Note: the PDK is modified. The flow below ran on IHP SG13G2 with a modified .lib file, in which the cells' delays, pin capacitances and power were randomly rescaled. The results are therefore not those of the original IHP SG13G2. The other PDK files (.lef, .gds, wire RC) are unchanged.

===== src/rtl/reg_wr_arbiter.sv =====
// Round-robin arbiter that funnels four requesters' register writes onto one
// shared register-bank write port (one-hot enable plus shared data).
module reg_wr_arbiter #(
  parameter int unsigned DATA_W   = 16,
  parameter int unsigned NUM_REGS = 8,
  localparam int unsigned ADDR_W  = (NUM_REGS > 1) ? $clog2(NUM_REGS) : 1
) (
  input  logic                  CLK,
  input  logic                  reset,
  input  logic [3:0]            req,
  input  logic [4*ADDR_W-1:0]   req_addr,
  input  logic [4*DATA_W-1:0]   req_data,
  input  logic                  hold,
  output logic [3:0]            grant,
  output logic [NUM_REGS-1:0]   reg_en,
  output logic [DATA_W-1:0]     reg_wdata,
  output logic                  busy,
  output logic [15:0]           wr_count
);

  typedef enum logic {StIdle, StWrite} state_e;

  state_e              state_q, state_d;
  logic [1:0]          last_grant_q, last_grant_d;
  logic [3:0]          grant_d;
  logic [NUM_REGS-1:0] reg_en_d;
  logic [DATA_W-1:0]   reg_wdata_d;
  logic [15:0]         wr_count_d;

  logic [3:0]          req_eligible;
  logic                found;
  logic [1:0]          win;
  logic [1:0]          idx;
  int unsigned         win_u;
  logic [ADDR_W-1:0]   win_addr;

  // The requester being written this cycle is masked out, so it cannot be
  // granted twice before it has had a chance to drop req.
  always_comb begin
    req_eligible = req & ~grant;
    busy         = (|req_eligible) || (state_q == StWrite);
  end

  // Round-robin winner search starting just after the last granted requester.
  always_comb begin
    found = 1'b0;
    win   = 2'd0;
    idx   = 2'd0;
    for (int k = 1; k <= 4; k++) begin
      idx = last_grant_q + 2'(k);
      if (!found && req_eligible[idx]) begin
        found = 1'b1;
        win   = idx;
      end
    end
    win_u    = 32'(win);
    win_addr = req_addr[win_u*ADDR_W +: ADDR_W];
  end

  // Next-state and registered-output decode; WRITE always lasts one cycle.
  always_comb begin
    state_d      = StIdle;
    last_grant_d = last_grant_q;
    grant_d      = '0;
    reg_en_d     = '0;
    reg_wdata_d  = reg_wdata;
    wr_count_d   = wr_count;
    if (!hold && found) begin
      state_d           = StWrite;
      last_grant_d      = win;
      grant_d[win]      = 1'b1;
      reg_en_d[win_addr] = 1'b1;
      reg_wdata_d       = req_data[win_u*DATA_W +: DATA_W];
      wr_count_d        = (wr_count == 16'hFFFF) ? wr_count : wr_count + 16'd1;
    end
  end

  // State and output registers; reset clears any in-flight write at once.
  always_ff @(posedge CLK or posedge reset) begin
    if (reset) begin
      state_q      <= StIdle;
      last_grant_q <= 2'd3;
      grant        <= '0;
      reg_en       <= '0;
      reg_wdata    <= '0;
      wr_count     <= '0;
    end else begin
      state_q      <= state_d;
      last_grant_q <= last_grant_d;
      grant        <= grant_d;
      reg_en       <= reg_en_d;
      reg_wdata    <= reg_wdata_d;
      wr_count     <= wr_count_d;
    end
  end

endmodule

===== config.mk =====
export PLATFORM = ihp-sg13g2
export DESIGN_NAME = reg_wr_arbiter
export DESIGN_NICKNAME = d
export VERILOG_FILES = /design/src/rtl/reg_wr_arbiter.sv
export SDC_FILE = /design/constraint.sdc
export NUM_CORES = 1
export LEC_CHECK = 0
export ABC_AREA = 1
export BUFFER_PORTS_ARGS = -buffer_cell sg13g2_buf_2
export CAP_MARGIN = 0
export CORE_MARGIN = 30
export CORE_UTILIZATION = 40
export DETAILED_ROUTE_END_ITERATION = 8
export LIB_FILES = /design/modified/sg13g2_stdcell_typ_1p20V_25C.lib
export PLACE_DENSITY_LB_ADDON = 0.12
export SKIP_CTS_REPAIR_TIMING = 1
export SYNTH_ARGS = -nofsm -noshare
export SYNTH_HDL_FRONTEND = slang
export SYNTH_SLANG_ARGS = --single-unit
export TNS_END_PERCENT = 5

===== constraint.sdc =====
create_clock -name CLK -period 5.2 [get_ports CLK]
set_clock_uncertainty 0.2 [all_clocks]
set_input_delay 0 -clock CLK [delete_from_list [all_inputs] [get_ports CLK]]
set_output_delay 0 -clock CLK [all_outputs]
set_load 0.01 [all_outputs]

===== ihp-sg13g2_excerpts/config.mk =====
# Excerpt of ihp-sg13g2/config.mk
# A value set with ?= is a default, which the design's own settings replace.
export DONT_USE_CELLS += \
sg13g2_lgcp_1 \
sg13g2_sighold \
sg13g2_slgcp_1 \
sg13g2_dfrbp_2
export MIN_ROUTING_LAYER    ?= Metal2
export MAX_ROUTING_LAYER    ?= Metal5

===== ihp-sg13g2_excerpts/tech.lef =====
# Excerpt of ihp-sg13g2/lef/sg13g2_tech.lef
LAYER Metal2
  TYPE ROUTING ;
  DIRECTION VERTICAL ;
  PITCH 0.48 ;
  WIDTH 0.20 ;
END Metal2
LAYER Metal3
  TYPE ROUTING ;
  DIRECTION HORIZONTAL ;
  PITCH 0.42 ;
  WIDTH 0.20 ;
END Metal3
LAYER Metal4
  TYPE ROUTING ;
  DIRECTION VERTICAL ;
  PITCH 0.48 ;
  WIDTH 0.20 ;
END Metal4
LAYER Metal5
  TYPE ROUTING ;
  DIRECTION HORIZONTAL ;
  PITCH 0.42 ;
  WIDTH 0.20 ;
END Metal5
# Excerpt of ihp-sg13g2/lef/sg13g2_stdcell.lef
SITE CoreSite
  CLASS CORE ;
  SIZE 0.48 BY 3.78 ;
END CoreSite

===== ihp-sg13g2_excerpts/setRC.tcl =====
# Excerpt of ihp-sg13g2/setRC.tcl
# kohm/um and pF/um, for estimates until the routed wires are extracted.
set_layer_rc -layer Metal2 -resistance 2.53519E-03 -capacitance 1.69121E-04
set_layer_rc -layer Metal3 -resistance 1.54329E-03 -capacitance 1.82832E-04
set_layer_rc -layer Metal4 -resistance 6.31424E-04 -capacitance 1.66454E-04
set_layer_rc -layer Metal5 -resistance 6.84051E-04 -capacitance 8.57431E-05
set_wire_rc -signal -resistance 2.07259E-03 -capacitance 1.73072E-04
set_wire_rc -clock -resistance 2.48603E-03 -capacitance 1.44812E-04

===== ihp-sg13g2_excerpts/modified/cells.lib =====
/* Modified .lib (not the original IHP SG13G2 values) */
/* Excerpt of the modified library that the flow read. Cells: for some kinds of gate, the type with
   the most total area after synthesis (run 1). Some cells of the worst setup path after synthesis
   (run 1) are included. Some of that path's arcs have their delay table, with only the index points
   near the path's slews and loads. Further tables are examples, with their first few index points
   only. Everything else is left out. */
/* /design/modified/sg13g2_stdcell_typ_1p20V_25C.lib (modified) */
library (sg13g2_stdcell_typ_1p20V_25C) {
  delay_model : table_lookup;
  capacitive_load_unit (1,pf);
  leakage_power_unit : "1pW";
  time_unit : "1ns";
  voltage_unit : "1V";
  nom_voltage : 1.2;
  power_lut_template (POWER_7x7ds1) {
    variable_1 : input_transition_time;
    variable_2 : total_output_net_capacitance;
  }
  lu_table_template (TIMING_DELAY_7x7ds1) {
    variable_1 : input_net_transition;
    variable_2 : total_output_net_capacitance;
  }
  power_lut_template (passive_POWER_7x1ds1) {
    variable_1 : input_transition_time;
  }
  cell (sg13g2_a21oi_1) {
    area : 9.072;
    cell_leakage_power : 78.9891;
    pin (Y) {
      direction : "output";
      function : "!((A1*A2)+B1)";
      timing () {
        related_pin : "A1";
        timing_sense : negative_unate;
        timing_type : combinational;
        cell_rise (TIMING_DELAY_7x7ds1) {
          index_1 ("0.0186, 0.0966, 0.174");
          index_2 ("0.001, 0.0234");
          values ( \
            "0.045972, 0.175129", \
            "0.0711948, 0.206939", \
            "0.0850019, 0.233683" \
          );
        }
      }
    }
    pin (A1) {
      direction : "input";
      capacitance : 0.00298378;
      rise_capacitance : 0.00295606;
      fall_capacitance : 0.0030115;
    }
    pin (A2) {
      direction : "input";
      capacitance : 0.003019;
      rise_capacitance : 0.00306486;
      fall_capacitance : 0.00297313;
    }
    pin (B1) {
      direction : "input";
      capacitance : 0.00284951;
      rise_capacitance : 0.00291931;
      fall_capacitance : 0.00277971;
    }
  }
  cell (sg13g2_and2_1) {
    area : 9.072;
    cell_leakage_power : 79.8138;
    pin (X) {
      direction : "output";
      function : "(A*B)";
      timing () {
        related_pin : "A";
        timing_sense : positive_unate;
        timing_type : combinational;
        cell_rise (TIMING_DELAY_7x7ds1) {
          index_1 ("0.0186, 0.0966");
          index_2 ("0.001, 0.0234, 0.039");
          values ( \
            "0.0629826, 0.128328, 0.169846", \
            "0.0935628, 0.159833, 0.201278" \
          );
        }
      }
    }
    pin (A) {
      direction : "input";
      capacitance : 0.00254256;
      rise_capacitance : 0.00254437;
      fall_capacitance : 0.00254074;
    }
    pin (B) {
      direction : "input";
      capacitance : 0.00253612;
      rise_capacitance : 0.0025895;
      fall_capacitance : 0.00248274;
    }
  }
  cell (sg13g2_buf_1) {
    area : 7.2576;
    cell_leakage_power : 67.2934;
    pin (X) {
      direction : "output";
      function : "A";
    }
    pin (A) {
      direction : "input";
      capacitance : 0.0024671;
      rise_capacitance : 0.00249908;
      fall_capacitance : 0.00243511;
    }
  }
  cell (sg13g2_buf_4) {
    area : 14.5152;
    pin (X) {
      direction : "output";
      function : "A";
      timing () {
        related_pin : "A";
        timing_sense : positive_unate;
        timing_type : combinational;
        cell_fall (TIMING_DELAY_7x7ds1) {
          index_1 ("0.0186, 0.0966");
          index_2 ("0.001, 0.0936, 0.156");
          values ( \
            "0.0618202, 0.12538, 0.160438", \
            "0.0988466, 0.163404, 0.198619" \
          );
        }
      }
    }
    pin (A) {
      direction : "input";
      capacitance : 0.00403534;
      rise_capacitance : 0.00420653;
      fall_capacitance : 0.00386417;
    }
  }
  cell (sg13g2_dfrbpq_1) {
    area : 48.9888;
    cell_leakage_power : 316.52;
    pin (Q) {
      direction : "output";
      function : "IQ";
      timing () {
        related_pin : "CLK";
        timing_sense : non_unate;
        timing_type : rising_edge;
        cell_rise (TIMING_DELAY_7x7ds1) {
          index_1 ("0.0186, 0.0966");
          index_2 ("0.0234, 0.039");
          values ( \
            "0.263652, 0.315198", \
            "0.309045, 0.360729" \
          );
        }
      }
    }
    pin (CLK) {
      direction : "input";
      capacitance : 0.00204956;
      rise_capacitance : 0.00219732;
      fall_capacitance : 0.00187718;
      internal_power () {
        rise_power (passive_POWER_7x1ds1) {
          index_1 ("0.0186, 0.0966");
          values ( \
            "0.0111573, 0.0107671" \
          );
        }
      }
    }
    pin (D) {
      direction : "input";
      capacitance : 0.00105052;
      rise_capacitance : 0.00104305;
      fall_capacitance : 0.00105799;
    }
    pin (RESET_B) {
      direction : "input";
      capacitance : 0.00376413;
      rise_capacitance : 0.00377148;
      fall_capacitance : 0.003758;
    }
    ff (IQ,IQN) {
      clear : "RESET_B'";
      clocked_on : "CLK";
      next_state : "D";
    }
  }
  cell (sg13g2_inv_1) {
    area : 5.4432;
    cell_leakage_power : 44.7323;
    pin (Y) {
      direction : "output";
      function : "!(A)";
      timing () {
        related_pin : "A";
        timing_sense : negative_unate;
        timing_type : combinational;
        cell_rise (TIMING_DELAY_7x7ds1) {
          index_1 ("0.0186, 0.0966, 0.174");
          index_2 ("0.001, 0.0234");
          values ( \
            "0.0269398, 0.111215", \
            "0.0521818, 0.166866", \
            "0.0647917, 0.210949" \
          );
        }
      }
    }
    pin (A) {
      direction : "input";
      capacitance : 0.00232263;
      rise_capacitance : 0.00236455;
      fall_capacitance : 0.00228073;
    }
  }
  cell (sg13g2_nand2_1) {
    area : 7.2576;
    cell_leakage_power : 60.9342;
    pin (Y) {
      direction : "output";
      function : "!(A*B)";
      internal_power () {
        related_pin : "B";
        rise_power (POWER_7x7ds1) {
          index_1 ("0.0186, 0.0966, 0.174");
          index_2 ("0.001, 0.0234, 0.039");
          values ( \
            "0.00237851, 0.00255841, 0.00252831", \
            "0.00219249, 0.00239242, 0.00239876", \
            "0.00233435, 0.00231723, 0.00236247" \
          );
        }
      }
    }
    pin (A) {
      direction : "input";
      capacitance : 0.00225103;
      rise_capacitance : 0.00228356;
      fall_capacitance : 0.00221849;
    }
    pin (B) {
      direction : "input";
      capacitance : 0.00232293;
      rise_capacitance : 0.0024149;
      fall_capacitance : 0.00223096;
    }
  }
  cell (sg13g2_nand2_2) {
    area : 10.8864;
    pin (Y) {
      direction : "output";
      function : "!(A*B)";
      timing () {
        related_pin : "A";
        timing_sense : negative_unate;
        timing_type : combinational;
        cell_rise (TIMING_DELAY_7x7ds1) {
          index_1 ("0.0186, 0.0966, 0.174");
          index_2 ("0.001, 0.0468");
          values ( \
            "0.0202404, 0.0858262", \
            "0.0385822, 0.128058", \
            "0.0474446, 0.161333" \
          );
        }
      }
    }
    pin (A) {
      direction : "input";
      capacitance : 0.00436146;
      rise_capacitance : 0.00443369;
      fall_capacitance : 0.00428924;
    }
    pin (B) {
      direction : "input";
      capacitance : 0.00445624;
      rise_capacitance : 0.0046428;
      fall_capacitance : 0.00426968;
    }
  }
  cell (sg13g2_nand3_1) {
    area : 9.072;
    pin (Y) {
      direction : "output";
      function : "!(A*B*C)";
      timing () {
        related_pin : "A";
        timing_sense : negative_unate;
        timing_type : combinational;
        cell_fall (TIMING_DELAY_7x7ds1) {
          index_1 ("0.0186, 0.0966, 0.174");
          index_2 ("0.001, 0.0234");
          values ( \
            "0.0434903, 0.178441", \
            "0.0687264, 0.21491", \
            "0.0847769, 0.249806" \
          );
        }
      }
    }
    pin (A) {
      direction : "input";
      capacitance : 0.00224622;
      rise_capacitance : 0.00227428;
      fall_capacitance : 0.00221816;
    }
    pin (B) {
      direction : "input";
      capacitance : 0.0023474;
      rise_capacitance : 0.00242963;
      fall_capacitance : 0.00226517;
    }
    pin (C) {
      direction : "input";
      capacitance : 0.00232375;
      rise_capacitance : 0.0024182;
      fall_capacitance : 0.00222931;
    }
  }
  cell (sg13g2_nand4_1) {
    area : 10.8864;
    pin (Y) {
      direction : "output";
      function : "!(A*B*C*D)";
      timing () {
        related_pin : "A";
        timing_sense : negative_unate;
        timing_type : combinational;
        cell_fall (TIMING_DELAY_7x7ds1) {
          index_1 ("0.0186, 0.0966, 0.174");
          index_2 ("0.001, 0.0234");
          values ( \
            "0.0565708, 0.233848", \
            "0.082451, 0.266806", \
            "0.100686, 0.299718" \
          );
        }
      }
    }
    pin (A) {
      direction : "input";
      capacitance : 0.0022394;
      rise_capacitance : 0.00226393;
      fall_capacitance : 0.00221487;
    }
    pin (B) {
      direction : "input";
      capacitance : 0.00234807;
      rise_capacitance : 0.00242344;
      fall_capacitance : 0.00227268;
    }
    pin (C) {
      direction : "input";
      capacitance : 0.00236267;
      rise_capacitance : 0.00244797;
      fall_capacitance : 0.00227738;
    }
    pin (D) {
      direction : "input";
      capacitance : 0.00233949;
      rise_capacitance : 0.00243459;
      fall_capacitance : 0.00224439;
    }
  }
  cell (sg13g2_nor2_1) {
    area : 7.2576;
    cell_leakage_power : 92.0451;
    pin (Y) {
      direction : "output";
      function : "!(A+B)";
    }
    pin (A) {
      direction : "input";
      capacitance : 0.00325353;
      rise_capacitance : 0.00322303;
      fall_capacitance : 0.00328402;
    }
    pin (B) {
      direction : "input";
      capacitance : 0.00312339;
      rise_capacitance : 0.00320226;
      fall_capacitance : 0.00304451;
    }
  }
  cell (sg13g2_nor2b_1) {
    area : 9.072;
    pin (Y) {
      direction : "output";
      function : "!(A+!B_N)";
      timing () {
        related_pin : "A";
        timing_sense : negative_unate;
        timing_type : combinational;
        cell_rise (TIMING_DELAY_7x7ds1) {
          index_1 ("0.0186, 0.0966, 0.174, 0.3294");
          index_2 ("0.001, 0.0234");
          values ( \
            "0.0437993, 0.208429", \
            "0.0722351, 0.252166", \
            "0.0875642, 0.293634", \
            "0.108472, 0.365788" \
          );
        }
      }
    }
    pin (A) {
      direction : "input";
      capacitance : 0.00312812;
      rise_capacitance : 0.0032072;
      fall_capacitance : 0.00304905;
    }
    pin (B_N) {
      direction : "input";
      capacitance : 0.00242455;
      rise_capacitance : 0.00245686;
      fall_capacitance : 0.00239224;
    }
  }
  cell (sg13g2_nor2b_2) {
    area : 12.7008;
    pin (Y) {
      direction : "output";
      function : "!(A+!B_N)";
      timing () {
        related_pin : "A";
        timing_sense : negative_unate;
        timing_type : combinational;
        cell_rise (TIMING_DELAY_7x7ds1) {
          index_1 ("0.0186, 0.0966, 0.174, 0.3294");
          index_2 ("0.001, 0.0468");
          values ( \
            "0.0380952, 0.206978", \
            "0.0636186, 0.250781", \
            "0.076512, 0.292419", \
            "0.0944277, 0.364143" \
          );
        }
      }
    }
    pin (A) {
      direction : "input";
      capacitance : 0.00606867;
      rise_capacitance : 0.00623594;
      fall_capacitance : 0.0059014;
    }
    pin (B_N) {
      direction : "input";
      capacitance : 0.0028681;
      rise_capacitance : 0.00291577;
      fall_capacitance : 0.00282043;
    }
  }
  cell (sg13g2_o21ai_1) {
    area : 9.072;
    cell_leakage_power : 121.574;
    pin (Y) {
      direction : "output";
      function : "!((A1+A2)*B1)";
      timing () {
        related_pin : "A1";
        timing_sense : negative_unate;
        timing_type : combinational;
        cell_rise (TIMING_DELAY_7x7ds1) {
          index_1 ("0.0186, 0.0966");
          index_2 ("0.001, 0.0234");
          values ( \
            "0.0614942, 0.205737", \
            "0.0877204, 0.235549" \
          );
        }
      }
      internal_power () {
        related_pin : "B1";
        rise_power (POWER_7x7ds1) {
          index_1 ("0.0186, 0.0966, 0.174");
          index_2 ("0.001, 0.0234, 0.039");
          values ( \
            "0.00307253, 0.00400427, 0.00399044", \
            "0.00279428, 0.00357606, 0.00364676", \
            "0.00306329, 0.00331361, 0.003561" \
          );
        }
      }
    }
    pin (A1) {
      direction : "input";
      capacitance : 0.00259609;
      rise_capacitance : 0.00266742;
      fall_capacitance : 0.00252477;
    }
    pin (A2) {
      direction : "input";
      capacitance : 0.00257226;
      rise_capacitance : 0.00271621;
      fall_capacitance : 0.00242832;
    }
    pin (B1) {
      direction : "input";
      capacitance : 0.00247142;
      rise_capacitance : 0.00254071;
      fall_capacitance : 0.00240212;
    }
  }
  cell (sg13g2_or2_1) {
    area : 9.072;
    cell_leakage_power : 72.3838;
    pin (X) {
      direction : "output";
      function : "(A+B)";
      timing () {
        related_pin : "A";
        timing_sense : positive_unate;
        timing_type : combinational;
        cell_rise (TIMING_DELAY_7x7ds1) {
          index_1 ("0.0186, 0.0966");
          index_2 ("0.001, 0.0234, 0.039");
          values ( \
            "0.062567, 0.135799, 0.184009", \
            "0.103819, 0.177631, 0.225901" \
          );
        }
      }
    }
    pin (A) {
      direction : "input";
      capacitance : 0.00251812;
      rise_capacitance : 0.00250849;
      fall_capacitance : 0.00252775;
    }
    pin (B) {
      direction : "input";
      capacitance : 0.00234306;
      rise_capacitance : 0.00239594;
      fall_capacitance : 0.00229018;
    }
  }
  cell (sg13g2_xnor2_1) {
    area : 14.5152;
    cell_leakage_power : 188.924;
    pin (Y) {
      direction : "output";
      function : "!(A^B)";
      timing () {
        related_pin : "A";
        timing_sense : non_unate;
        timing_type : combinational;
        cell_rise (TIMING_DELAY_7x7ds1) {
          index_1 ("0.0186, 0.0966, 0.174");
          index_2 ("0.001, 0.0234");
          values ( \
            "0.0625555, 0.214377", \
            "0.0942285, 0.25137", \
            "0.113904, 0.283322" \
          );
        }
      }
    }
    pin (A) {
      direction : "input";
      capacitance : 0.0059591;
      rise_capacitance : 0.00599428;
      fall_capacitance : 0.00592392;
    }
    pin (B) {
      direction : "input";
      capacitance : 0.00539361;
      rise_capacitance : 0.00541619;
      fall_capacitance : 0.00537103;
    }
  }
}

Results with the modified .lib:
After elaboration in Yosys (flattened, before gate mapping)
Cells that the tools add are included.
Storage, ports and cells
  word-level logic and storage cells: 61
  output and inout bits: 45
  bits of input ports: 83
  flip-flop bits (word level): 47
Cells by class
  equal/unequal tests: 1
  magnitude comparators: 8
  reductions and logical operators: 13
  multiply operators: 1
  add/subtract/negate cells: 4
  multiplexer cells: 23
  bitwise operators: 3
  shifts and indexed selects: 2
Operator list (number)
  $shiftx 64x7->16: 1
  $add 16x1->16 const B: 1
  $eq 16x16->1 const B: 1
  $lt 2x3->1 const B: 5
  $shiftx 12x5->3: 1
  $mux 1: 11
  $bmux 1 s2: 4
  $mux 2: 4
  $mux 8: 1
  $logic_and 1x1->1: 6
  $add 2x2->2 const B: 2
  $and 4x4->4: 1
  $logic_not 1->1: 4
  $lt 3x4->1 const B: 1
  $mul 2x2->4 const B: 1
  $mux 4: 1
  $not 4->4: 1
  $reduce_or 4->1: 1
  $demux 1 s3: 1
  $ge 3x1->1 const B: 1
  $add 2x1->2 const B: 1
  $demux 1 s2: 1
  $ge 2x1->1 const B: 1
  $reduce_and 2->1: 1
  other kinds (2): 2

Depth between registers and ports, before layout
Gate-level depths: netlist (run 1).
  depth in word-level cells: 21
  gate-level depth with buffers: 18
  gate-level depth less buffers: 17

Worst setup path before layout (run 1)
No wires, ideal clock.
  kind: reg-to-reg
  from: reg wr_count[0]
  to: reg wr_count[8]
  stages on the path, launching flop included: 13
  clock period less this slack: 1.886 ns
  required time: 4.860 ns
  buffers on the path: 1
  setup time: 0.140 ns
  slack: 3.314 ns
  data arrival time: 1.546 ns
  cell sequence: dfrbpq_1 > nand3_1 > nor2b_2 > nand4_1 > nor2b_2 > nand4_1 > nor2b_1 > nand4_1 > nand2_2 > nand2_2 > buf_4 > nand2_2 > nand2_2
On the way
  word-level cells in the longest chain between the ends: 3
  elaborated cells between the ends (all ways): 4
  classes of those cells: add/sub (1); eq/ne (1); bitwise (1); reduce/logical (1)
RTL lines
  from (decl): line 18  | output logic [15:0] wr_count
  from (signal assigned): line 93  | wr_count <= wr_count_d;
  parallel branches: the longest is 3 deep, another holds $add 16x1->16
Parallel ways; which one is timed is not known.
A chain may end at the register's enable or synchronous reset.

Worst setup path in the final report (run 1)
  from: reg last_grant_q[0]
  to: reg reg_en[2]
On the way
  word-level cells in the longest chain between the ends: 20
  elaborated cells between the ends (all ways): 34
  classes of those cells: add/sub (3); mul (1); order compare (2); shift (1); mux (19); reduce/logical (8)
RTL lines
  from (decl): line 24  | logic [1:0] last_grant_q, last_grant_d;
  from (signal assigned): line 89  | last_grant_q <= last_grant_d;
  $add 2x1->2: line 50  | idx = last_grant_q + 2'(k);
  $bmux 1 s2: line 51  | if (!found && req_eligible[idx]) begin
  $mux 1 (implied by the code): line 51
  $mux 1: line 51
  $logic_not 1->1: line 51
  $logic_and 1x1->1: line 51
  $mux 1: line 51
  $logic_not 1->1: line 51
  [5 not listed]
  $mul 2x2->4: line 57  | win_addr = req_addr[win_u*ADDR_W +: ADDR_W];
  $shiftx 12x5->3: line 57
  $lt 3x4->1 (implied by the code) or $ge 3x1->1 (tied branches): line 72  | reg_en_d[win_addr] = 1'b1;
  $logic_and 1x1->1 (implied by the code): line 72
  $mux 1 (implied by the code): line 72
  $demux 1 s3: line 72
  $mux 8 *: line 68  | if (!hold && found) begin
  named net reg_en_d[2]: line 26  | logic [NUM_REGS-1:0] reg_en_d;
  to (signal assigned): line 91  | reg_en <= reg_en_d;
  to (decl): line 15  | output logic [NUM_REGS-1:0] reg_en,
The timed path passes the listed nets; every way through them passes the cells marked *. The select of a mux whose other input is x is not followed.

Use of the excerpt's cells after synthesis (run 1)
Instances and area
  dfrbpq_1: number 47, total area 2302.5 um^2
  nand2_1: number 109, total area 791.1 um^2
  o21ai_1: number 56, total area 508.0 um^2
  nand3_1: number 35, total area 317.5 um^2
  inv_1: number 58, total area 315.7 um^2
  nand2_2: number 23, total area 250.4 um^2
  nor2_1: number 15, total area 108.9 um^2
  xnor2_1: number 7, total area 101.6 um^2
  buf_1: number 9, total area 65.3 um^2
  nand4_1: number 4, total area 43.5 um^2
  nor2b_1: number 4, total area 36.3 um^2
  nor2b_2: number 2, total area 25.4 um^2
  a21oi_1: number 2, total area 18.1 um^2
  and2_1: number 2, total area 18.1 um^2
  buf_4: number 1, total area 14.5 um^2
  or2_1: number 1, total area 9.1 um^2
  other types (5): number 16, total area 177.8 um^2
  all cells: number 391, total area 5103.9 um^2

Slew, load and delay along the worst setup path after synthesis (run 1)
No wires, ideal clock.
Start of the path
  kind: reg-to-reg
  launch clock arrival: 0.0000 ns
Arcs
  dfrbpq_1: timing arc CLK to Q, edge in and out rise to rise, slew at the input 0.0000 ns, load 0.0262 pF, arc delay 0.2620 ns
  nand3_1: timing arc A to Y, edge in and out rise to fall, slew at the input 0.1360 ns, load 0.0137 pF, arc delay 0.1650 ns
  nor2b_2: timing arc A to Y, edge in and out fall to rise, slew at the input 0.1467 ns, load 0.0103 pF, arc delay 0.1139 ns
  nand4_1: timing arc A to Y, edge in and out rise to fall, slew at the input 0.0998 ns, load 0.0113 pF, arc delay 0.1680 ns
  nor2b_2: timing arc A to Y, edge in and out fall to rise, slew at the input 0.1638 ns, load 0.0130 pF, arc delay 0.1305 ns
  nand4_1: timing arc A to Y, edge in and out rise to fall, slew at the input 0.1152 ns, load 0.0107 pF, arc delay 0.1682 ns
  nor2b_1: timing arc A to Y, edge in and out fall to rise, slew at the input 0.1599 ns, load 0.0023 pF, arc delay 0.0961 ns
  nand4_1: timing arc A to Y, edge in and out rise to fall, slew at the input 0.0789 ns, load 0.0067 pF, arc delay 0.1232 ns
  nand2_2: timing arc A to Y, edge in and out fall to rise, slew at the input 0.1186 ns, load 0.0187 pF, arc delay 0.0784 ns
  nand2_2: timing arc A to Y, edge in and out rise to fall, slew at the input 0.0642 ns, load 0.0127 pF, arc delay 0.0682 ns
  buf_4: timing arc A to X, edge in and out fall to fall, slew at the input 0.0564 ns, load 0.0429 pF, arc delay 0.1087 ns
  nand2_2: timing arc A to Y, edge in and out fall to rise, slew at the input 0.0473 ns, load 0.0044 pF, arc delay 0.0326 ns
  nand2_2: timing arc A to Y, edge in and out rise to fall, slew at the input 0.0325 ns, load 0.0011 pF, arc delay 0.0313 ns
End of the path
  data arrival time: 1.5461 ns
  required time: 4.8601 ns
  slack: 3.3140 ns

Results with the modified .lib:
==> qor.csv, run 1 <==
metric;value;unit
status;finished, violations left;
violations;negative hold slack;
core;0.0123;mm²
insertion_delay;0.23;ns
routedWlPerCell;24.1;µm
routed_wl;14600;µm
htree_levels;3;
worstSetupPathType;flip-flop to flip-flop;
drive_gt1_share;26.6;%
finalSetupViolCount;0;
ys_warn_count;1;
chipWidth;173;µm
nNetsFinal;689;
end_kind;flip-flop;
hpwl;11700;µm
area_growth;46.7;%
required;5.09;ns
grt_pass1_wl;20800;µm
antenna_found_initial;0;
dp_slack;2.69;ns
min_period_over_period;64.5;%
slew_viol_final;0;
fanout_violations;0;
clk_root_buffer_cell;buf_4;
cts_buffer_depth;2;
vias_per_cell;5.13;
worstSetupStartpointType;flip-flop;
antenna_left;0;
grt_max_degree;9;
synthCells;391;
dpl_cell_area;0.00636;mm²
total_power;2.14;mW
ioPinCount;128;
grt_usage;6.14;%
fill_cells;682;
cts_tree;done;
drt_iter0_drc;140;
grt_overflow;0;
fin_hold_ws;-0.0235;ns
tns;0;ns
worst_slack;1.85;ns
cp_max_fo;8;
syn_avg_cell_area;13.1;µm²
synth_top_area_share;45.1;%
cts_buffers;9;
power_density;285;mW/mm²
ys_types;21;
start_util;41.5;%
cts.clk_slew.worst_paths;0.04;ns
grt_setup_unrepaired;false;
num_vias;3105;
cts_sinks;47;
num_rows;29;
place.gp.congestion;0.590;
max_slew.worst_pin.slew;0.286;ns
tapCellCount;0;
synth.ff_latch_count;47;
finalHoldViolCount;7;
syn-cell-area;0.00510;mm²
holdCritPathClass;input pin to flip-flop;
slew_headroom;88.6;%
synth.net_count;474;
finalCriticalPeriod;3.35;ns
max-vdd-ir-drop;6.23;mV
dr.pass1.iters;6;
netlist.top_cell.by_area;dfrbpq_1;
crit_arrival;3.24;ns
die_y;173;µm
fmax;298;MHz
ys_top_cells_by_area;dfrbpq_1 (45%), nand2_1 (15%), o21ai_1 (10%);
p_leak;307;nW
final_cell_area;0.00749;mm²
route.detailed.drc;0;
drv_cap;0;
seq_area_frac_synth;45.1;%
diodes;0;
grt_pass1_vias;3047;
dieArea;0.0299;mm²
io_buffer_count;127;
## cell usage after synthesis
cell and n:
xnor2_1 7, and2_1 2, nand2b_1 5, buf_2 4, nand2_2 23, nand3b_1 1, nor2b_2 2, or2_1 1
xor2_1 5, a21oi_1 2, nand4_1 4, nor2b_1 4, nor2_1 15, a22oi_1 1, inv_1 58, nand2_1 109
dfrbpq_1 47, nand3_1 35, buf_1 9, o21ai_1 56, buf_4 1
## logic make-up (layout without fill, tap and decap cells)
logic type             Yosys count  in the layout  share of synthesized area [%]
AND/OR/NAND/NOR                201            201                           32.5
buffers and inverters           72            286                           8.46
AO/OA/AOI/OAI                   59             59                           10.5
flip-flops                      47             47                           45.1
XOR/XNOR                        12             12                           3.41
## per-stage QoR
stage          hold WS (ns)  cells  util, %
2_1_floorplan     -0.000871    391        -
3_3_place_gp         0.0616    534     51.6
3_5_place_dp         0.0622    534     51.6
4_1_cts              -0.168    544     52.7
5_1_grt             0.00174    605     60.8
6_report            -0.0235    605     60.8
## state kept, by name, summed over array words and instances, names as in the netlist
signal	flops
grant	4
last_grant_q	2
wr_count	16
reg_wdata	16
state_q	1
reg_en	8
## power breakdown
group	total [mW]	internal (mW)	switching (mW)
logic	1.30	0.781	0.517
clock network	0.141	0.0729	0.0674
registers	0.699	0.656	0.0427
## cells in the final DEF (no fill, tap or decap), types with 4 or more instances in the layout
master / n
buf_2: 127
o21ai_1: 56
nand2b_1: 5
nor2_1: 15
inv_1: 59
xnor2_1: 7
buf_1: 30
nand2_1: 109
dfrbpq_1: 47
xor2_1: 5
buf_4: 9
nand3_1: 35
nor2b_1: 4
nand2_2: 23
nand4_1: 4
dlygate4sd3_1: 61
## path summary, 6_finish.rpt
| path | cells past startpoint | from | slack [ns] | endpoint |
|---|---|---|---|---|
| worst max register to register | 16 | last_grant_q[0]$_DFFE_PP1P_ | 1.85 | reg_en[2]$_DFF_PP0_ |
| worst min register to register | 2 | reg_wdata[3]$_DFFE_PP0P_ | 0.13 | reg_wdata[3]$_DFFE_PP0P_ |
| max in group asynchronous | 7 | reset | 3.66 | last_grant_q[0]$_DFFE_PP1P_ |
| worst min-delay path | 6 | req_addr[7] | -0.02 | reg_en[0]$_DFF_PP0_ |
| min in group asynchronous | 3 | reset | 0.31 | wr_count[10]$_DFFE_PP0P_ |
| worst max-delay path | 16 | last_grant_q[0]$_DFFE_PP1P_ | 1.85 | reg_en[2]$_DFF_PP0_ |
## layout make-up
class                   instances  area (µm²)  share of cell area, %
multi-input cells             272        2370                   31.6
inverters                      58         316                   4.22
clock inverters                 1        5.44                 0.0727
repair buffers                218        2370                   31.6
clock buffers                   9         131                   1.74
flip-flops and latches         47        2300                   30.7
## critical path, cell delays in order, from the launching register on
cell	delay [ns]
dfrbpq_1	0.31
inv_1	0.19
nand3_1	0.08
nand2_1	0.09
nor2_1	0.20
nand3b_1	0.12
nand3_1	0.16
buf_1	0.16
nor2_1	0.27
nand2_1	0.11
nand2_1	0.05
dlygate4sd3_1	0.37
nor2_1	0.04
dlygate4sd3_1	0.38
nand2_1	0.07
nor2_1	0.05
dlygate4sd3_1	0.37
## per-layer routing
| metal | part of all wire [%] | GRT usage, % | routed length, µm | vias up |
|---|---|---|---|---|
| Metal5 | 0 | 0 | 0 | - |
| Metal4 | 0.83 | 0 | 121 | 0 |
| Metal1 | - | - | - | 1686 |
| Metal3 | 49 | 11.4 | 7160 | 28 |
| Metal2 | 50 | 13.4 | 7320 | 1391 |
(Power assumes the default switching activity.)
==> run 2: changes to the inputs <==
- clock period: 5.2 -> 3.3 ns (I/O delays scaled with it)
Results with the modified .lib:
==> run 2 against run 1 <==
  * The flow still finishes with violations (negative hold slack)
  * Sequential share of layout area down 0.66 points
  * Non-clock buffer count up 10
  * Register-to-register slack lost 1.6 ns
  * Final cell count rose by 1.7%
  * Clock power rose by 55%
  * Critical path depth is 1 lower
  * Power is 61% higher
  * First-iteration DRC count is 37% higher
  * Global-route usage shrank 0.15 points
  * Wire length increased by 3.8%
  * Setup slack got worse by 1.6 ns
  * Fmax up 9.2%
  * Critical endpoint is now reg_wdata[7]$_DFFE_PP0P_
==> qor.csv, run 2 (synthesis gave the netlist of run 1 again) <==
metric;value;unit
violations;negative hold slack;
chipWidth;173;µm
num_rows;29;
fmax;326;MHz
grt_usage;5.99;%
start_util;41.5;%
slew_headroom;88.7;%
tapCellCount;0;
hpwl;11700;µm
layout_commonest_cell;buf_2;
max-vdd-ir-drop;7.87;mV
dp_slack;0.802;ns
antenna_left;0;
routed_wl;15200;µm
cts_sinks;47;
finalCriticalPeriod;3.07;ns
required;3.19;ns
cp_max_fo;8;
diodes;0;
routedWlPerCell;24.7;µm
max_slew.worst_pin.slew;0.283;ns
cts_tree;done;
dieArea;0.0299;mm²
nNetsFinal;699;
mostFrequentLayoutCells;buf_2 (127), nand2_1 (109), dlygate4sd3_1 (71);
finalHoldViolCount;6;
route.detailed.drc;0;
power_density;450;mW/mm²
htree_levels;3;
worst_slack;0.229;ns
io_buffer_count;127;
num_vias;3207;
holdCritPathClass;input pin to flip-flop;
area_growth;49.9;%
grt_overflow;0;
cts_buffer_depth;2;
insertion_delay;0.23;ns
cts.clk_slew.worst_paths;0.04;ns
crit_arrival;2.96;ns
worstSetupPathType;flip-flop to flip-flop;
p_leak;296;nW
worstSetupStartpointType;flip-flop;
fanout_violations;0;
dr.pass1.iters;6;
core;0.0123;mm²
min_period_over_period;93.1;%
grt_pass1_wl;20200;µm
place.gp.congestion;0.590;
slew_viol_final;0;
clk_root_buffer_cell;buf_4;
tns;0;ns
drive_gt1_share;26.2;%
finalSetupViolCount;0;
total_power;3.44;mW
grt_pass1_vias;2982;
largest_registers;reg_wdata (16), wr_count (16), reg_en (8);
drv_cap;0;
status;finished, violations left;
ioPinCount;128;
antenna_found_initial;0;
fill_cells;689;
fin_hold_ws;-0.0230;ns
vias_per_cell;5.21;
die_y;173;µm
end_kind;flip-flop;
drt_iter0_drc;192;
cts_buffers;9;
utilization;62.2;%
grt_max_degree;9;
==> run 2: worst paths after layout <==
check / startpoint / endpoint / slack, ns / cells after the start
setup / recovery: last_grant_q[0]$_DFFE_PP1P_ / reg_wdata[7]$_DFFE_PP0P_ / 0.23 / 15
min in group asynchronous: reset / wr_count[15]$_DFFE_PP0P_ / 0.28 / 3
hold reg to reg: reg_wdata[8]$_DFFE_PP0P_ / reg_wdata[8]$_DFFE_PP0P_ / 0.13 / 2
max in group asynchronous: reset / last_grant_q[0]$_DFFE_PP1P_ / 1.78 / 7
setup reg to reg: last_grant_q[0]$_DFFE_PP1P_ / reg_wdata[7]$_DFFE_PP0P_ / 0.23 / 15
hold / removal: req_addr[7] / reg_en[0]$_DFF_PP0_ / -0.02 / 6
==> run 2: per-layer routing <==
metal | vias to the layer above | GRT usage (%) | wire [µm]
Metal1 | 1705 | - | -
Metal5 | - | 0 | 0
Metal4 | 0 | 0 | 357
Metal2 | 1435 | 13.1 | 7640
Metal3 | 67 | 11.0 | 7170
==> run 2: worst max-delay path, cell delays in order (launching register included) <==
cell and delay (ns):
dfrbpq_1 0.32, inv_1 0.18, nand3_1 0.07, nand2_1 0.09
nor2_1 0.20, nand3b_1 0.12, nand3_1 0.15, buf_1 0.15
nor2_1 0.26, buf_1 0.23, nand2_1 0.08, o21ai_1 0.04
dlygate4sd3_1 0.38, o21ai_1 0.06, nand2_1 0.03, dlygate4sd3_1 0.35
==> run 2: layout make-up <==
| class | count | area (µm²) | share of cell area, % |
|---|---|---|---|
| inverter | 58 | 316 | 4.13 |
| clock inverter | 1 | 5.44 | 0.0711 |
| sequential | 47 | 2300 | 30.1 |
| timing repair buffer | 228 | 2530 | 33.0 |
| multi-input combinational | 272 | 2370 | 31.0 |
| clock buffer | 9 | 131 | 1.71 |
==> run 2: power by group <==
| group | total (mW) | switching, mW | internal [mW] |
|---|---|---|---|
| clock network | 0.218 | 0.103 | 0.115 |
| registers | 1.10 | 0.0669 | 1.03 |
| logic | 2.12 | 0.828 | 1.29 |
| total | 3.44 | 0.998 | 2.44 |
==> run 2: stage by stage <==
step	instance area [µm²]	instances
5_1_grt	7650	615
2_1_floorplan	5100	391
6_report	7650	615
3_3_place_gp	6360	534
4_1_cts	6490	544
3_5_place_dp	6360	534
==> run 3: changes to the inputs <==
==> constraint.sdc (replaced) <==
create_clock -name CLK -period 3.3 [get_ports CLK]
set_clock_uncertainty 0.2 [all_clocks]
set_input_delay 0.495 -clock CLK [delete_from_list [all_inputs] [get_ports CLK]]
set_output_delay 0.495 -clock CLK [all_outputs]
set_load 0.01 [all_outputs]
Results with the modified .lib:
==> run 3 against run 2 <==
  * The run now ends clean
  * Non-clock buffer count fell by 72
  * Critical path depth unchanged
  * Die area stayed put
  * Via count decreased by 12%
  * Fmax is 20% higher
  * Count of clock-buffer cells in the layout unchanged
  * Worst hold slack improved by 0.15 ns
  * Final cell count down 12%
  * Flip-flop and latch count unchanged
  * Sequential share of layout area increased by 5.4 points
  * Critical path type unchanged
  * Largest cell class is now multi-input gates
  * Highest routed layer unchanged
==> qor.csv, run 3 (synthesis gave the netlist of run 1 again) <==
metric;value;unit
drive_gt1_share;29.7;%
slew_headroom;86.4;%
fanout_violations;0;
end_kind;flip-flop;
finalHoldViolCount;0;
ioPinCount;128;
r2r_setup_slack;0.75;ns
reg2reg_depth;15;
required;3.19;ns
dieArea;0.0299;mm²
vias_per_cell;5.22;
nNetsFinal;627;
io_buffer_count;127;
r2r-start;last_grant_q[0]$_DFFE_PP1P_;
antenna_found_initial;0;
area_growth;27.1;%
insertion_delay;0.23;ns
start_util;41.5;%
clk_root_buffer_cell;buf_4;
worst_slack;0.747;ns
cp_max_fo;8;
grt_overflow;0;
cpMaxStageDelayCell;dfrbpq_1;
drv_cap;0;
endpoint;reg_wdata[11]$_DFFE_PP0P_;
power_density;414;mW/mm²
routedWlPerCell;25.4;µm
routed_wl;13800;µm
largest_registers;reg_wdata (16), wr_count (16), reg_en (8);
worstSetupStartpointType;flip-flop;
status;finished, final reports clean;
slowest_delay;0.32;ns
total_power;2.69;mW
finalCriticalPeriod;2.55;ns
hpwl;11700;µm
dpl_cell_area;0.00635;mm²
crit_arrival;2.44;ns
cpMostUsedCell;nand2_1;
pwr-share-seq;40.9;%
cts_buffer_depth;2;
fmax;392;MHz
htree_levels;3;
max_slew.worst_pin.slew;0.341;ns
combPwrFrac;50.8;%
place.gp.congestion;0.593;
finalSetupViolCount;0;
grt_pass1_vias;2988;
p_sw;0.916;mW
cts.clk_slew.worst_paths;0.04;ns
crit_chain;inv_1, nand3_1, nand2_1, nor2_1, o21ai_1, nand2_1, nand2_1, buf_1, nor2_1, buf_1, buf_1, nand2_1, o21ai_1, o21ai_1, nand2_1;
mostFrequentLayoutCells;buf_2 (127), nand2_1 (109), inv_1 (59);
dr.pass1.iters;4;
die_y;173;µm
tapCellCount;0;
dp_slack;0.764;ns
clock_power_share;8.3;%
grt_pass1_wl;20700;µm
num_rows;29;
grt_setup_unrepaired;false;
final_cell_area;0.00649;mm²
p_sw_share;34.1;%
cts_buffers;9;
r2r_end;reg_wdata[11]$_DFFE_PP0P_;
worstSetupPathType;flip-flop to flip-flop;
cts_sinks;47;
internal_power;1.77;mW
route.detailed.drc;0;
holdCritPathClass;flip-flop to flip-flop;
min_period_over_period;77.4;%
cts_tree;done;
chipWidth;173;µm
tns;0;ns
diodes;0;
max-vdd-ir-drop;8.17;mV
core;0.0123;mm²
num_vias;2832;
grt_usage;6.17;%
crit_start;last_grant_q[0]$_DFFE_PP1P_;
antenna_left;0;
layout_commonest_cell;buf_2;
slew_viol_final;0;
p_leak;350;nW
grt_max_degree;9;
drt_iter0_drc;129;
[run 3: changes by cell type in the layout (fill, tap and decap cells not counted)]
cell	before	now
buf_1	30	29
dlygate4sd3_1	71	0
[run 3: metal layers]
metal,GRT usage (%),vias up,routed length (µm)
Metal1,-,1562,-
Metal2,13.8,1243,6550
Metal3,11.1,27,7050
Metal4,0,0,165
Metal5,0,-,0
[run 3: area by class of cell]
class                   instances  area, µm²
multi-input cells             272       2370
clock inverters                 1       5.44
flip-flops and latches         47       2300
clock buffers                   9        131
fillers                       772       5830
repair buffers                156       1360
inverters                      58        316
[run 3: worst min-delay path by stage]
| stage | slack, ns | cells past startpoint | to | from |
|---|---|---|---|---|
| after global routing | 0.15 | 2 | reg_wdata[13]$_DFFE_PP0P_ | reg_wdata[13]$_DFFE_PP0P_ |
| after global placement | 0.12 | 2 | reg_wdata[1]$_DFFE_PP0P_ | reg_wdata[1]$_DFFE_PP0P_ |
| final | 0.13 | 2 | reg_wdata[5]$_DFFE_PP0P_ | reg_wdata[5]$_DFFE_PP0P_ |
| after CTS | 0.13 | 2 | reg_wdata[2]$_DFFE_PP0P_ | reg_wdata[2]$_DFFE_PP0P_ |
| after detailed placement | 0.12 | 2 | reg_wdata[2]$_DFFE_PP0P_ | reg_wdata[2]$_DFFE_PP0P_ |
| after floorplan | 0.13 | 2 | reg_wdata[0]$_DFFE_PP0P_ | reg_wdata[0]$_DFFE_PP0P_ |
[run 3: worst max-delay path: cells and delay by family, from the launching register on]
kind	cells	cell delay, ns
AO/OA/AOI/OAI	3	0.23
AND/OR/NAND/NOR	8	0.91
buffers and inverters	4	0.74
flip-flops	1	0.32
[run 3: through the flow]
| stage | utilization (%) | hold WS, ns | std cells |
|---|---|---|---|
| 4_1_cts | 52.7 | 0.132 | 543 |
| 6_report | 52.7 | 0.130 | 543 |
| 5_1_grt | 52.7 | 0.149 | 543 |
| 3_3_place_gp | 51.6 | 0.115 | 533 |
| 3_5_place_dp | 51.6 | 0.116 | 533 |
| 2_1_floorplan | - | 0.133 | 391 |
[run 3: power groups by stage]
stage | sequential (mW) | combinational (mW) | clock (mW)
finish | 1.10 | 1.37 | 0.224
global route | 1.11 | 1.55 | 0.253
CTS | 1.10 | 1.38 | 0.234
detailed placement | 1.11 | 1.38 | 0
global placement | 1.11 | 1.35 | 0
floorplan | 1.12 | 0.930 | 0
